$ cat src/rtl/wb_pkg.sv
// Shared widths, request type and grant-source encoding for the integer
// register-file writeback path.
package wb_pkg;

    localparam int XLEN       = 64;
    localparam int REG_ADDR_W = 5;
    localparam int NUM_REGS   = 32;

    typedef struct packed {
        logic [REG_ADDR_W-1:0] rd;
        logic [XLEN-1:0]       data;
    } wb_req_t;

    typedef enum logic [1:0] {
        WB_SRC_NONE = 2'd0,
        WB_SRC_A    = 2'd1,
        WB_SRC_B    = 2'd2
    } wb_src_e;

endpackage

$ cat src/rtl/wb_scoreboard.sv
// Pending-write scoreboard: one busy bit per register, set on issue, cleared
// on writeback; a set and clear hitting the same register together leaves it set.
module wb_scoreboard
    import wb_pkg::*;
(
    input  logic                  clk_i,
    input  logic                  rst_i,
    input  logic                  i_set_en,
    input  logic [REG_ADDR_W-1:0] i_set_rd,
    input  logic                  i_clr_en,
    input  logic [REG_ADDR_W-1:0] i_clr_rd,
    output logic [NUM_REGS-1:0]   o_busy
);

    logic [NUM_REGS-1:0] r_busy;
    logic [NUM_REGS-1:0] w_set;
    logic [NUM_REGS-1:0] w_clr;

    assign w_set = i_set_en ? (NUM_REGS'(1) << i_set_rd) : '0;
    assign w_clr = i_clr_en ? (NUM_REGS'(1) << i_clr_rd) : '0;

    // x0 can never hold a pending write, so bit 0 is forced low every edge.
    always_ff @(posedge clk_i) begin
        if (rst_i) begin
            r_busy <= '0;
        end else begin
            r_busy <= ((r_busy & ~w_clr) | w_set) & ~NUM_REGS'(1);
        end
    end

    assign o_busy = r_busy;

endmodule

$ cat src/rtl/writeback_arbiter.sv
// Two-producer writeback arbiter (A priority, B starvation-protected) feeding the
// single register-file write port. Optional same-cycle bypass under WB_BYPASS_EN.
module writeback_arbiter
    import wb_pkg::REG_ADDR_W, wb_pkg::NUM_REGS, wb_pkg::wb_src_e,
           wb_pkg::WB_SRC_NONE, wb_pkg::WB_SRC_A, wb_pkg::WB_SRC_B;
#(
    parameter int STARVE_LIMIT = 4,
    parameter int XLEN         = 64
) (
    input  logic                  clk_i,
    input  logic                  rst_i,
    input  logic                  a_valid_i,
    output logic                  a_ready_o,
    input  logic [REG_ADDR_W-1:0] a_rd_i,
    input  logic [XLEN-1:0]       a_data_i,
    input  logic                  b_valid_i,
    output logic                  b_ready_o,
    input  logic [REG_ADDR_W-1:0] b_rd_i,
    input  logic [XLEN-1:0]       b_data_i,
    input  logic                  issue_valid_i,
    input  logic [REG_ADDR_W-1:0] issue_rd_i,
    output logic                  wr_reg_en_o,
    output logic [REG_ADDR_W-1:0] rd_o,
    output logic [XLEN-1:0]       wr_reg_data_o,
    output logic [NUM_REGS-1:0]   busy_o,
    output logic                  fwd_valid_o,
    output logic [REG_ADDR_W-1:0] fwd_rd_o,
    output logic [XLEN-1:0]       fwd_data_o
);

    wb_src_e               w_src;
    logic [REG_ADDR_W-1:0] w_gnt_rd;
    logic [XLEN-1:0]       w_gnt_data;
    logic                  w_wr_en;
    logic [3:0]            r_starve;
    logic                  r_wr_en;
    logic [REG_ADDR_W-1:0] r_rd;
    logic [XLEN-1:0]       r_data;

    // B overrides A once it has waited STARVE_LIMIT cycles in a row.
    always_comb begin
        w_src = WB_SRC_NONE;
        if (!rst_i) begin
            if (b_valid_i && (!a_valid_i || r_starve == 4'(STARVE_LIMIT)))
                w_src = WB_SRC_B;
            else if (a_valid_i)
                w_src = WB_SRC_A;
        end
    end

    always_comb begin
        w_gnt_rd   = '0;
        w_gnt_data = '0;
        case (w_src)
            WB_SRC_A: begin
                w_gnt_rd   = a_rd_i;
                w_gnt_data = a_data_i;
            end
            WB_SRC_B: begin
                w_gnt_rd   = b_rd_i;
                w_gnt_data = b_data_i;
            end
            default: ;
        endcase
    end

    assign a_ready_o = (w_src == WB_SRC_A);
    assign b_ready_o = (w_src == WB_SRC_B);
    assign w_wr_en   = (w_src != WB_SRC_NONE) && (w_gnt_rd != '0);

    always_ff @(posedge clk_i) begin
        if (rst_i || !b_valid_i || b_ready_o)
            r_starve <= '0;
        else
            r_starve <= r_starve + 4'd1;
    end

    // Address and data are zeroed on idle cycles so rd-keyed consumers only ever see x0.
    always_ff @(posedge clk_i) begin
        if (rst_i) begin
            r_wr_en <= 1'b0;
            r_rd    <= '0;
            r_data  <= '0;
        end else begin
            r_wr_en <= w_wr_en;
            r_rd    <= w_wr_en ? w_gnt_rd : '0;
            r_data  <= w_wr_en ? w_gnt_data : '0;
        end
    end

    assign wr_reg_en_o   = r_wr_en;
    assign rd_o          = r_rd;
    assign wr_reg_data_o = r_data;

    wb_scoreboard u_scoreboard (
        .clk_i    (clk_i),
        .rst_i    (rst_i),
        .i_set_en (issue_valid_i && (issue_rd_i != '0)),
        .i_set_rd (issue_rd_i),
        .i_clr_en (w_wr_en),
        .i_clr_rd (w_gnt_rd),
        .o_busy   (busy_o)
    );

`ifdef WB_BYPASS_EN
    assign fwd_valid_o = w_wr_en;
    assign fwd_rd_o    = w_wr_en ? w_gnt_rd : '0;
    assign fwd_data_o  = w_wr_en ? w_gnt_data : '0;
`else
    assign fwd_valid_o = 1'b0;
    assign fwd_rd_o    = '0;
    assign fwd_data_o  = '0;
`endif

endmodule

$ cat config.mk
export PLATFORM = ihp-sg13g2
export DESIGN_NAME = writeback_arbiter
export DESIGN_NICKNAME = d
export VERILOG_FILES = /design/src/rtl/wb_pkg.sv /design/src/rtl/wb_scoreboard.sv /design/src/rtl/writeback_arbiter.sv
export SDC_FILE = /design/constraint.sdc
export NUM_CORES = 1
export LEC_CHECK = 0
export ABC_AREA = 1
export BUFFER_PORTS_ARGS = -buffer_cell sg13g2_buf_2
export CAP_MARGIN = 5
export CORE_MARGIN = 20
export CORE_UTILIZATION = 49
export DETAILED_ROUTE_END_ITERATION = 6
export PLACE_DENSITY = 0.92
export SLEW_MARGIN = 20
export SYNTH_ARGS = -nofsm -noshare
export SYNTH_HDL_FRONTEND = slang
export SYNTH_SLANG_ARGS = --single-unit
$ cat constraint.sdc
create_clock -name clk_i -period 2.2 [get_ports clk_i]
set_input_delay 0.33 -clock clk_i [delete_from_list [all_inputs] [get_ports clk_i]]
set_output_delay 0.33 -clock clk_i [all_outputs]
set_load 0.005 [all_outputs]
Word level (Yosys, flattened, before mapping)
Index checks and enable logic that the tools add are counted.
{ "totals": {"ff_bits": 106, "latch_bits": 0, "ram_bits": 0, "romBits": 0, "in_bits": 148, "out_inout_bits": 174, "wordCells": 35, "memories": 0} }
{ "classes": {"add_sub_neg": 1, "multipliers": 0, "div": 0, "n_lt_le_gt_ge": 0, "eq_ne": 3, "shifts": 2, "mux": 7, "bitwise": 4, "reduce_logical": 12} }
{ "op_table": {"columns": ["cell", "count"], "rows": [
  ["case mux 64 bit (2 select lines)", 1],
  ["two-way mux 32 bit", 2],
  ["<< shifter 1 x 5 -> 32 bit (first input constant)", 2],
  ["bitwise AND 32 bit", 1],
  ["inverter 32 bit", 1],
  ["OR 32 bit", 1],
  ["case mux 5 bit (2 select lines)", 1],
  ["nonzero test 5 bit", 2],
  ["adder 4 x 1 -> 4 bit (second input constant)", 1],
  ["equality test 4 x 3 -> 1 bit (second input constant)", 1],
  ["two-way mux 2 bit", 2],
  ["logical AND 1 bit", 3],
  ["logical OR 1 bit", 3],
  ["equality test 2 x 1 -> 1 bit (second input constant)", 1],
  ["equality test 2 bit (second input constant)", 1],
  ["logical NOT 1 bit", 2],
  ["nonzero test 2 bit", 1],
  ["OR reduction 2 bit", 1],
  ["two-way mux 1 bit", 1],
  ["inverter 1 bit", 1]
]} }

Longest topological paths before layout
Gate-level depths: netlist (run 1).
{ "depth": {"word_depth": 13, "depth_mapped": 12, "mapped_depth_nobuf": 11} }

Modules after synthesis
From an unflattened synthesis (run 1), not the netlist that was laid out.
{ "hier_totals": {"cells_unflattened": 682, "hier_area_um2": 9892.1} }
{ "by_module_without_submodules": {"columns": ["module", "instances", "cells_each", "area_each_um2", "seq_area_each_um2"], "rows": [
  ["writeback_arbiter", 1, 474, 6773.2, 3625.2],
  ["wb_scoreboard", 1, 208, 3119.0, 1518.7]
]} }

Worst setup path before layout (run 1)
Ideal clock, no wire load.
{ "synth_timing": {"path_type": "input port to flip-flop", "from": "in rst_i", "to": "reg u_scoreboard.r_busy[25], in the netlist u_scoreboard.o_busy[25]", "setup_ns": 0.126, "arrival_ns": 1.224, "t_required_ns": 2.074, "path_slack_ns": 0.850, "path_stages": 10, "path_buffers": 3, "path_cell_list": "buf_2 -> nor2b_1 -> nand2_2 -> nor2b_1 -> nand2b_1 -> buf_4 -> buf_4 -> nand4_1 -> nand2_1 -> a21oi_1"} }
{ "synth_via": {"elab_chain_cells": 9, "elab_cells_between_ends": 12, "classes_between": "2 x eq/ne; 1 x shift; 3 x mux; 3 x bitwise; 3 x reduce/logical"} }
{ "synth_lines": {"columns": ["item", "line_no", "text"], "rows": [
  ["from (decl)", "writeback_arbiter.sv:11", "input logic rst_i,"],
  ["two-way mux 2 bit", "writeback_arbiter.sv:43", "if (!rst_i) begin"],
  ["equality test 2 bit or equality test 2 x 1 -> 1 bit (tied branches)", "writeback_arbiter.sv:54", "case (w_src)"],
  ["case mux 5 bit (2 select lines)", "writeback_arbiter.sv:54", null],
  ["nonzero test 5 bit", "writeback_arbiter.sv:69", "assign w_wr_en = (w_src != WB_SRC_NONE) && (w_gnt_rd != '0);"],
  ["logical AND 1 bit", "writeback_arbiter.sv:69", null],
  ["two-way mux 32 bit", "wb_scoreboard.sv:20", "assign w_clr = i_clr_en ? (NUM_REGS'(1) << i_clr_rd) : '0;"],
  ["inverter 32 bit", "wb_scoreboard.sv:27", "r_busy <= ((r_busy & ~w_clr) | w_set) & ~NUM_REGS'(1);"],
  ["bitwise AND 32 bit", "wb_scoreboard.sv:27", null],
  ["OR 32 bit", "wb_scoreboard.sv:27", null],
  ["to (signal assigned)", "wb_scoreboard.sv:27", null],
  ["to (decl)", "wb_scoreboard.sv:15", "logic [NUM_REGS-1:0] r_busy;"]
]} }
Parallel ways exist; a longest one is shown, timed or not.
A chain may end at the register's enable or synchronous reset.

Worst setup path in the final report (run 1)
{ "layout_timing": {"from": "reg r_starve[2]", "to": "out b_ready_o"} }
{ "layout_via": {"elab_chain_cells": 6} }
{ "layout_lines": {"columns": ["item", "line_no", "text"], "rows": [
  ["from (decl)", "writeback_arbiter.sv:35", "logic [3:0] r_starve;"],
  ["from (signal assigned)", "writeback_arbiter.sv:75", "r_starve <= r_starve + 4'd1;"],
  ["equality test 4 x 3 -> 1 bit", "writeback_arbiter.sv:44", "if (b_valid_i && (!a_valid_i || r_starve == 4'(STARVE_LIMIT)))"],
  ["logical OR 1 bit", "writeback_arbiter.sv:44", null],
  ["logical AND 1 bit", "writeback_arbiter.sv:44", null],
  ["two-way mux 2 bit", "writeback_arbiter.sv:44", null],
  ["two-way mux 2 bit", "writeback_arbiter.sv:43", null],
  ["equality test 2 bit", "writeback_arbiter.sv:68", "assign b_ready_o = (w_src == WB_SRC_B);"],
  ["to (decl)", "writeback_arbiter.sv:17", "output logic b_ready_o,"]
]} }
No other way between the ends.

==> results of run 1 <==
==> critical path: stages, from the launching register on <==
cell	delay, ns
dfrbpq_1	0.18
inv_1	0.05
nor2_2	0.06
nand2_1	0.07
nand2_1	0.09
nand2_2	0.09
inv_1	0.10
buf_1	0.19
buf_2	0.13
==> power groups by stage <==
stage                     clock network, uW  registers [uW]  logic [uW]
after CTS                              1050            2700         382
after floorplan                           0            2730         212
after global routing                   1120            2700         439
after detailed placement                  0            2730         379
final                                  1030            2700         396
after global placement                    0            2730         370
==> layer usage <==
metal	vias to the layer above	GRT usage (%)	part of all wire, %
Metal1	2471	-	-
Metal2	2141	28.6	53
Metal3	147	17.1	44
Metal4	0	0.0738	3.1
Metal5	-	0	0
==> worst max path at each step <==
stage	startpoint	cells past startpoint	endpoint	slack [ns]
after floorplan	rst_i	10	u_scoreboard.o_busy[25]	0.85
after global placement	rst_i	10	wr_reg_data_o[50]	0.56
after detailed placement	rst_i	9	wr_reg_data_o[7]	0.47
after CTS	r_starve[2]	8	b_ready_o	0.52
after global routing	r_starve[2]	12	wr_reg_data_o[54]	0.35
final	r_starve[2]	8	b_ready_o	0.57
==> through the flow <==
step                setup slack [ns]  util (%)  instances  hold WS (ns)  total power, uW
floorplan                      0.850         -        713         0.258             2940
global placement               0.556      66.8        905         0.273             3100
detailed placement             0.468      66.8        905         0.274             3110
CTS                            0.523      69.2        929         0.150             4130
global route                   0.350      69.2        929         0.143             4260
finish                         0.572      69.2        929         0.168             4130
==> cell usage in the layout, fill, tap and decap left out <==
master,count
a21oi_1,33
a22oi_1,64
and2_1,2
buf_1,50
buf_2,250
buf_4,1
buf_8,16
dfrbpq_1,105
inv_1,17
inv_2,1
nand2_1,41
nand2_2,4
nand2b_1,2
nand3_1,43
nand4_1,23
nor2_1,74
nor2_2,5
nor2b_1,11
nor3_1,10
tiehi,105
tielo,71
xnor2_1,1
==> state kept, by name, summed over array words and instances (netlist names) <==
signal / cells
wr_reg_en_o: 1
r_starve: 4
u_scoreboard.o_busy: 31
wr_reg_data_o: 64
rd_o: 5
==> cell type report <==
class                   count  area [um^2]
inverters                  11         61.7
fillers                   872         5490
clock buffers              17          392
clock inverters             7         38.1
tie cells                 176         1280
repair buffers            300         2630
multi-input cells         313         2810
flip-flops and latches    105         5140
==> kinds of logic after synthesis <==
logic type                after synthesis  share of synthesized area, %
AOI/OAI and AO/OA                      97                          11.1
xor gates and xnor gates                1                         0.162
buffers and inverters                 119                          10.9
DFF                                   105                          57.5
other                                   2                         0.162
and+or+nand+nor                       215                          20.1
==> flow_summary_export.csv, run 1 <==
group,metric,value,unit
timing,rsz0062_at_grt,"false",
power,switchingPower,720,uW
finish,drive_gt1_share,29.8,%
yosys,ys_types,22,
power,power.density,334,nW/um^2
finish,postLayoutCellArea,12400,um^2
run,max_cap_violations,0,
global_routing,antenna_found_initial,0,
routing,wl_metal3,11300,um
yosys,yosysMostFrequentCell,"dfrbpq_1",
global_routing,track_usage,11.1,%
power,power.leakage,0.410,uW
yosys,synth.avg_cell_area,16.6,um^2
hold_path,min_path_type,"in -> reg",
clock_tree,holdBufCountCts,0,
hold_path,hold_depth,2,
critical_path,worst-path-max-fanout,8,
finish,num_antenna_cells,0,
placed_design,hpwl,22000,um
power,combPwrFrac,9.6,%
critical_path,timing.rr.start,"r_starve[2]",
clock_tree,cts_resized,0,
outcome,violations,"fanout limit",
placed_design,placed_cell_area,11900,um^2
critical_path,r2r_slack,0.60,ns
placed_design,io_buffer_count,250,
die,fp-row-count,35,
hold_path,min_from,"rst_i",
critical_path,critPathArrivalTime,1.30,ns
timing,fin_crit,1.63,ns
clock_tree,cts.clk_slew.worst_paths,0.04,ns
global_routing,grt_max_degree,17,
die,dieWidth,175,um
power,pwr-share-clk,25.0,%
yosys,yosysWarnings,1,
routing,route.metal4.wl,800,um
timing,fin_crit_sh,74.0,%
die,tap_cells,0,
routing,wirelength,25900,um
routing,first_iter_violations,249,
clock_tree,h-tree-depth,4,
clock_tree,cts_root_buf,"buf_4",
routing,drc,0,
finish,area_growth_syn_to_layout,38.2,%
timing,slew-limit-headroom,86.3,%
yosys,synthFlopType,"dfrbpq_1",
yosys,yosys.area.top_type,"dfrbpq_1",
die,core,17800,um^2
die,initial_core_util,50.1,%
global_routing,gr-total-overflow,0,
timing,finalHoldViolations,0,
routing,antenna_left,0,
clock_tree,clk_latency,0.34,ns
yosys,synth_top_area_share,57.5,%
power,pwr-share-seq,65.4,%
global_routing,grt_pass1_vias,4795,
timing,fmax,0.614,GHz
critical_path,start_kind,"flip-flop",
clock_tree,cts_setup_buffers,0,
yosys,synth_commonest_cells,"105 x dfrbpq_1, 95 x buf_1, 74 x nor2_1",
clock_tree,cts.sinks,105,
power,p_int,3410,uW
critical_path,r2r-end,"wr_reg_data_o[54]",
timing,fin_skew,0.00612,ns
yosys,synthTopCellsByArea,"dfrbpq_1 58%, a22oi_1 7.8%, buf_1 7.7%",
timing,tns,0,ns
yosys,synth_area,8940,um^2
die,die_h,175,um
die,die-area,30700,um^2
clock_tree,cts_tree,"done",
die,io_pins,322,
power,vdd_drop_max,4.57,mV
global_routing,grt_pass1_wl,37200,um
clock_tree,cts_buffers,17,
timing,setup_viol,0,
routing,wl_metal2,13800,um
routing,route.vias.total,4759,
placed_design,place_congestion,0.625,
timing,drv_fanout,1,
yosys,seq_area_frac_synth,57.5,%
critical_path,end_kind,"primary output",
routing,via_per_inst,5.12,
critical_path,cp_data_required_time,1.87,ns
routing,drt-pass1-iter-count,4,
yosys,netlist_instances,539,
finish,nets,1072,
routing,wl_per_cell,27.9,um
critical_path,reg2reg_depth,12,
outcome,status,"complete, but fails checks",
critical_path,worstSetupPathType,"reg -> out",
yosys,ys_ff_latch,105,
timing,slew_viol_final,0,
hold_path,min_to,"u_scoreboard.o_busy[17]",
timing,worstMarginPinSlew,0.344,ns
power,switching_share,17.4,%
clock_tree,clockBufferDepth,2,
Power figures use the tool's default switching activity.
==> run 2: changes to the inputs <==
Settings changed: ABC_AREA 1 to 0, CORE_UTILIZATION 49 to 42, PLACE_DENSITY 0.92 to 0.83.
Clock period 2.2 ns to 1.4 ns, I/O delays scaled along.
==> run 2 against run 1 <==
  * Area after synthesis is 5.5% higher
  * Largest power group unchanged
  * Clock power grew to 2.5 times the previous value
  * The run ends with fanout limit, setup timing unresolved
  * Core utilization is 3.7 points lower
  * Cell count is 7.5% higher
  * Clock skew is 0.0061 ns higher
  * Sequential power is 58% higher
  * Clock-buffer cell count stayed put
  * Highest routed layer is now Metal5
  * Synthesized cell count is 5.9% higher
  * First-iteration DRC count is 2.8% higher
  * Via count is 6.6% higher
  * Critical path type is now reg -> reg
==> flow_summary_export.csv, run 2 <==
group,metric,value,unit
placed_design,pre_cts_slack,-0.0934,ns
critical_path,reg2reg_depth,10,
timing,setup_viol,25,
timing,drv_fanout,1,
timing,fmax,0.705,GHz
global_routing,gr-total-overflow,0,
hold_path,min_from,"a_data_i[13]",
hold_path,min_path_type,"in -> reg",
die,core,21400,um^2
placed_design,io_buffer_count,250,
hold_path,min_to,"wr_reg_data_o[13]",
yosys,synth_top_area_share,54.6,%
clock_tree,cts.clk_slew.worst_paths,0.03,ns
finish,most-common-layout-cells,"270 x buf_2, 105 x tiehi, 103 x dfrbpq_1, 71 x tielo, 69 x a22oi_1",
die,dieWidth,190,um
placed_design,hpwl,22600,um
routing,route.vias.total,5075,
die,die-area,36000,um^2
clock_tree,cts_buffers,17,
routing,antenna_left,0,
global_routing,grt_pass1_wl,38900,um
yosys,ys_ff_latch,105,
routing,wl_per_cell,27.6,um
critical_path,cp_data_required_time,1.59,ns
yosys,ys_types,30,
clock_tree,cts.sinks,105,
critical_path,critPathSlowestCell,"dfrbpq_1",
timing,slew-limit-headroom,87.2,%
timing,tns,-0.233,ns
die,die_h,190,um
critical_path,worstSetupPathType,"reg -> reg",
critical_path,critPathMostFrequentCell,"buf_16",
global_routing,track_usage,9.83,%
routing,first_iter_violations,256,
critical_path,worst-path-max-fanout,8,
routing,wl_metal3,12600,um
critical_path,critPathArrivalTime,1.61,ns
yosys,netlist_instances,571,
yosys,synthTopCellsByArea,"dfrbpq_1 55%, a22oi_1 7.9%, buf_1 7.1%",
yosys,synth_commonest_cells,"105 x dfrbpq_1, 92 x buf_1, 74 x nor2_1",
finish,final_common_cell,"buf_2",
critical_path,start_kind,"flip-flop",
routing,via_per_inst,5.08,
run,max_cap_violations,0,
power,power.density,553,nW/um^2
global_routing,antenna_found_initial,0,
routing,wirelength,27600,um
finish,area_growth_syn_to_layout,49.0,%
finish,multiInputGateArea,3320,um^2
yosys,seq_area_frac_synth,54.6,%
global_routing,grt_pass1_vias,5108,
routing,route.metal4.wl,809,um
placed_design,place_congestion,0.635,
power,power.total,7770,uW
power,vdd_drop_max,7.30,mV
finish,utilization,65.5,%
yosys,yosys.area.top_type,"dfrbpq_1",
critical_path,path_cells,"nor2b_2 > buf_1 > a21o_1 > nand4_1 > or2_1 > nor3_2 > buf_8 > buf_16 > buf_16 > nor2_2",
outcome,violations,"fanout limit, setup timing",
clock_tree,h-tree-depth,4,
critical_path,r2r-end,"wr_reg_data_o[42]",
routing,drt-pass1-iter-count,5,
clock_tree,clk_latency,0.31,ns
finish,nets,1142,
outcome,status,"complete, but fails checks",
routing,drc,0,
yosys,yosysMostFrequentCell,"dfrbpq_1",
timing,fin_skew,0.0122,ns
timing,rsz0062_at_grt,"true",
critical_path,end_kind,"flip-flop",
timing,setup_ws,-0.0194,ns
yosys,synth_area,9430,um^2
clock_tree,cts_tree,"done",
finish,num_antenna_cells,0,
clock_tree,cts_root_buf,"buf_8",
yosys,yosysWarnings,1,
finish,seqCellArea,5150,um^2
die,tap_cells,0,
routing,wl_metal2,14100,um
die,initial_core_util,44.0,%
yosys,synthFlopType,"dfrbpq_1",
critical_path,cpPeakStageDelay,0.18,ns
timing,fin_crit,1.42,ns
die,io_pins,322,
clock_tree,holdBufCountCts,0,
clock_tree,clockBufferDepth,2,
critical_path,r2r_slack,-0.02,ns
finish,fillers,1011,
critical_path,timing.rr.start,"r_starve[2]",
finish,drive_gt1_share,36.0,%
die,fp-row-count,38,
timing,worstMarginPinSlew,0.320,ns
finish,largest_reg_flops,64,
timing,slew_viol_final,0,
hold_path,hold_depth,3,
power,power.leakage,0.575,uW
critical_path,startpoint,"r_starve[2]",
timing,finalHoldViolations,0,
yosys,synth.avg_cell_area,16.5,um^2
timing,fin_crit_sh,101,%
timing,timing.hold.ws,0.0847,ns
global_routing,grt_max_degree,17,
==> run 2: kinds of logic after synthesis <==
kind of cell,after synthesis,synth area share [%]
AO/OA/AOI/OAI,141,15.4
XOR/XNOR,2,0.308
other,2,0.154
AND/OR/NAND/NOR,195,18.0
buffers and inverters,126,11.6
flip-flops,105,54.6
==> run 2: worst max-delay path by stage <==
stage                        end  slack (ns)  cells after the start
4_1_cts                a_ready_o       -0.05                      6
3_3_place_gp    wr_reg_data_o[8]       -0.05                     10
6_report       wr_reg_data_o[42]       -0.02                     10
2_1_floorplan  wr_reg_data_o[54]        0.09                     11
5_1_grt        wr_reg_data_o[22]       -0.06                     10
3_5_place_dp   wr_reg_data_o[25]       -0.09                      8
==> run 2: what timing repair did <==
item | in CTS | in global routing
setup buffers | 10 | 9
pin swaps | 4 | 37
resized for setup | 3 | 69
endpoints found under the setup margin | 66 | 97
==> run 2: layout make-up <==
cell class | instances | share of cell area (%)
tie cells | 176 | 9.09
repair buffers | 349 | 24.7
inverters | 7 | 0.323
clock buffers | 17 | 5.33
clock inverters | 7 | 0.271
flip-flops and latches | 105 | 36.6
multi-input cells | 338 | 23.6
==> run 2: metal layers <==
layer,up-vias,share of wire (%),global-route usage (%)
Metal1,2642,-,-
Metal2,2269,51,24.2
Metal3,162,46,15.9
Metal4,2,2.9,0.124
Metal5,-,0.022,0
==> run 2: worst max-delay path: cells and delay by family (launching register included) <==
family / cells / cell delay [ns]
flops: 1 / 0.18
compound gates: 1 / 0.10
simple gates: 5 / 0.64
buf+inv: 4 / 0.38
==> run 2: through the flow <==
stage / cell area (um^2) / instances
finish: 14100 / 999
global route: 14100 / 999
CTS: 13700 / 993
detailed placement: 12800 / 959
global placement: 12800 / 959
floorplan: 10700 / 745
==> run 2: power breakdown <==
group	switching, uW	total, uW	internal [uW]
registers	26.8	4270	4240
logic	450	905	455
clock network	870	2600	1730
total	1350	7770	6430
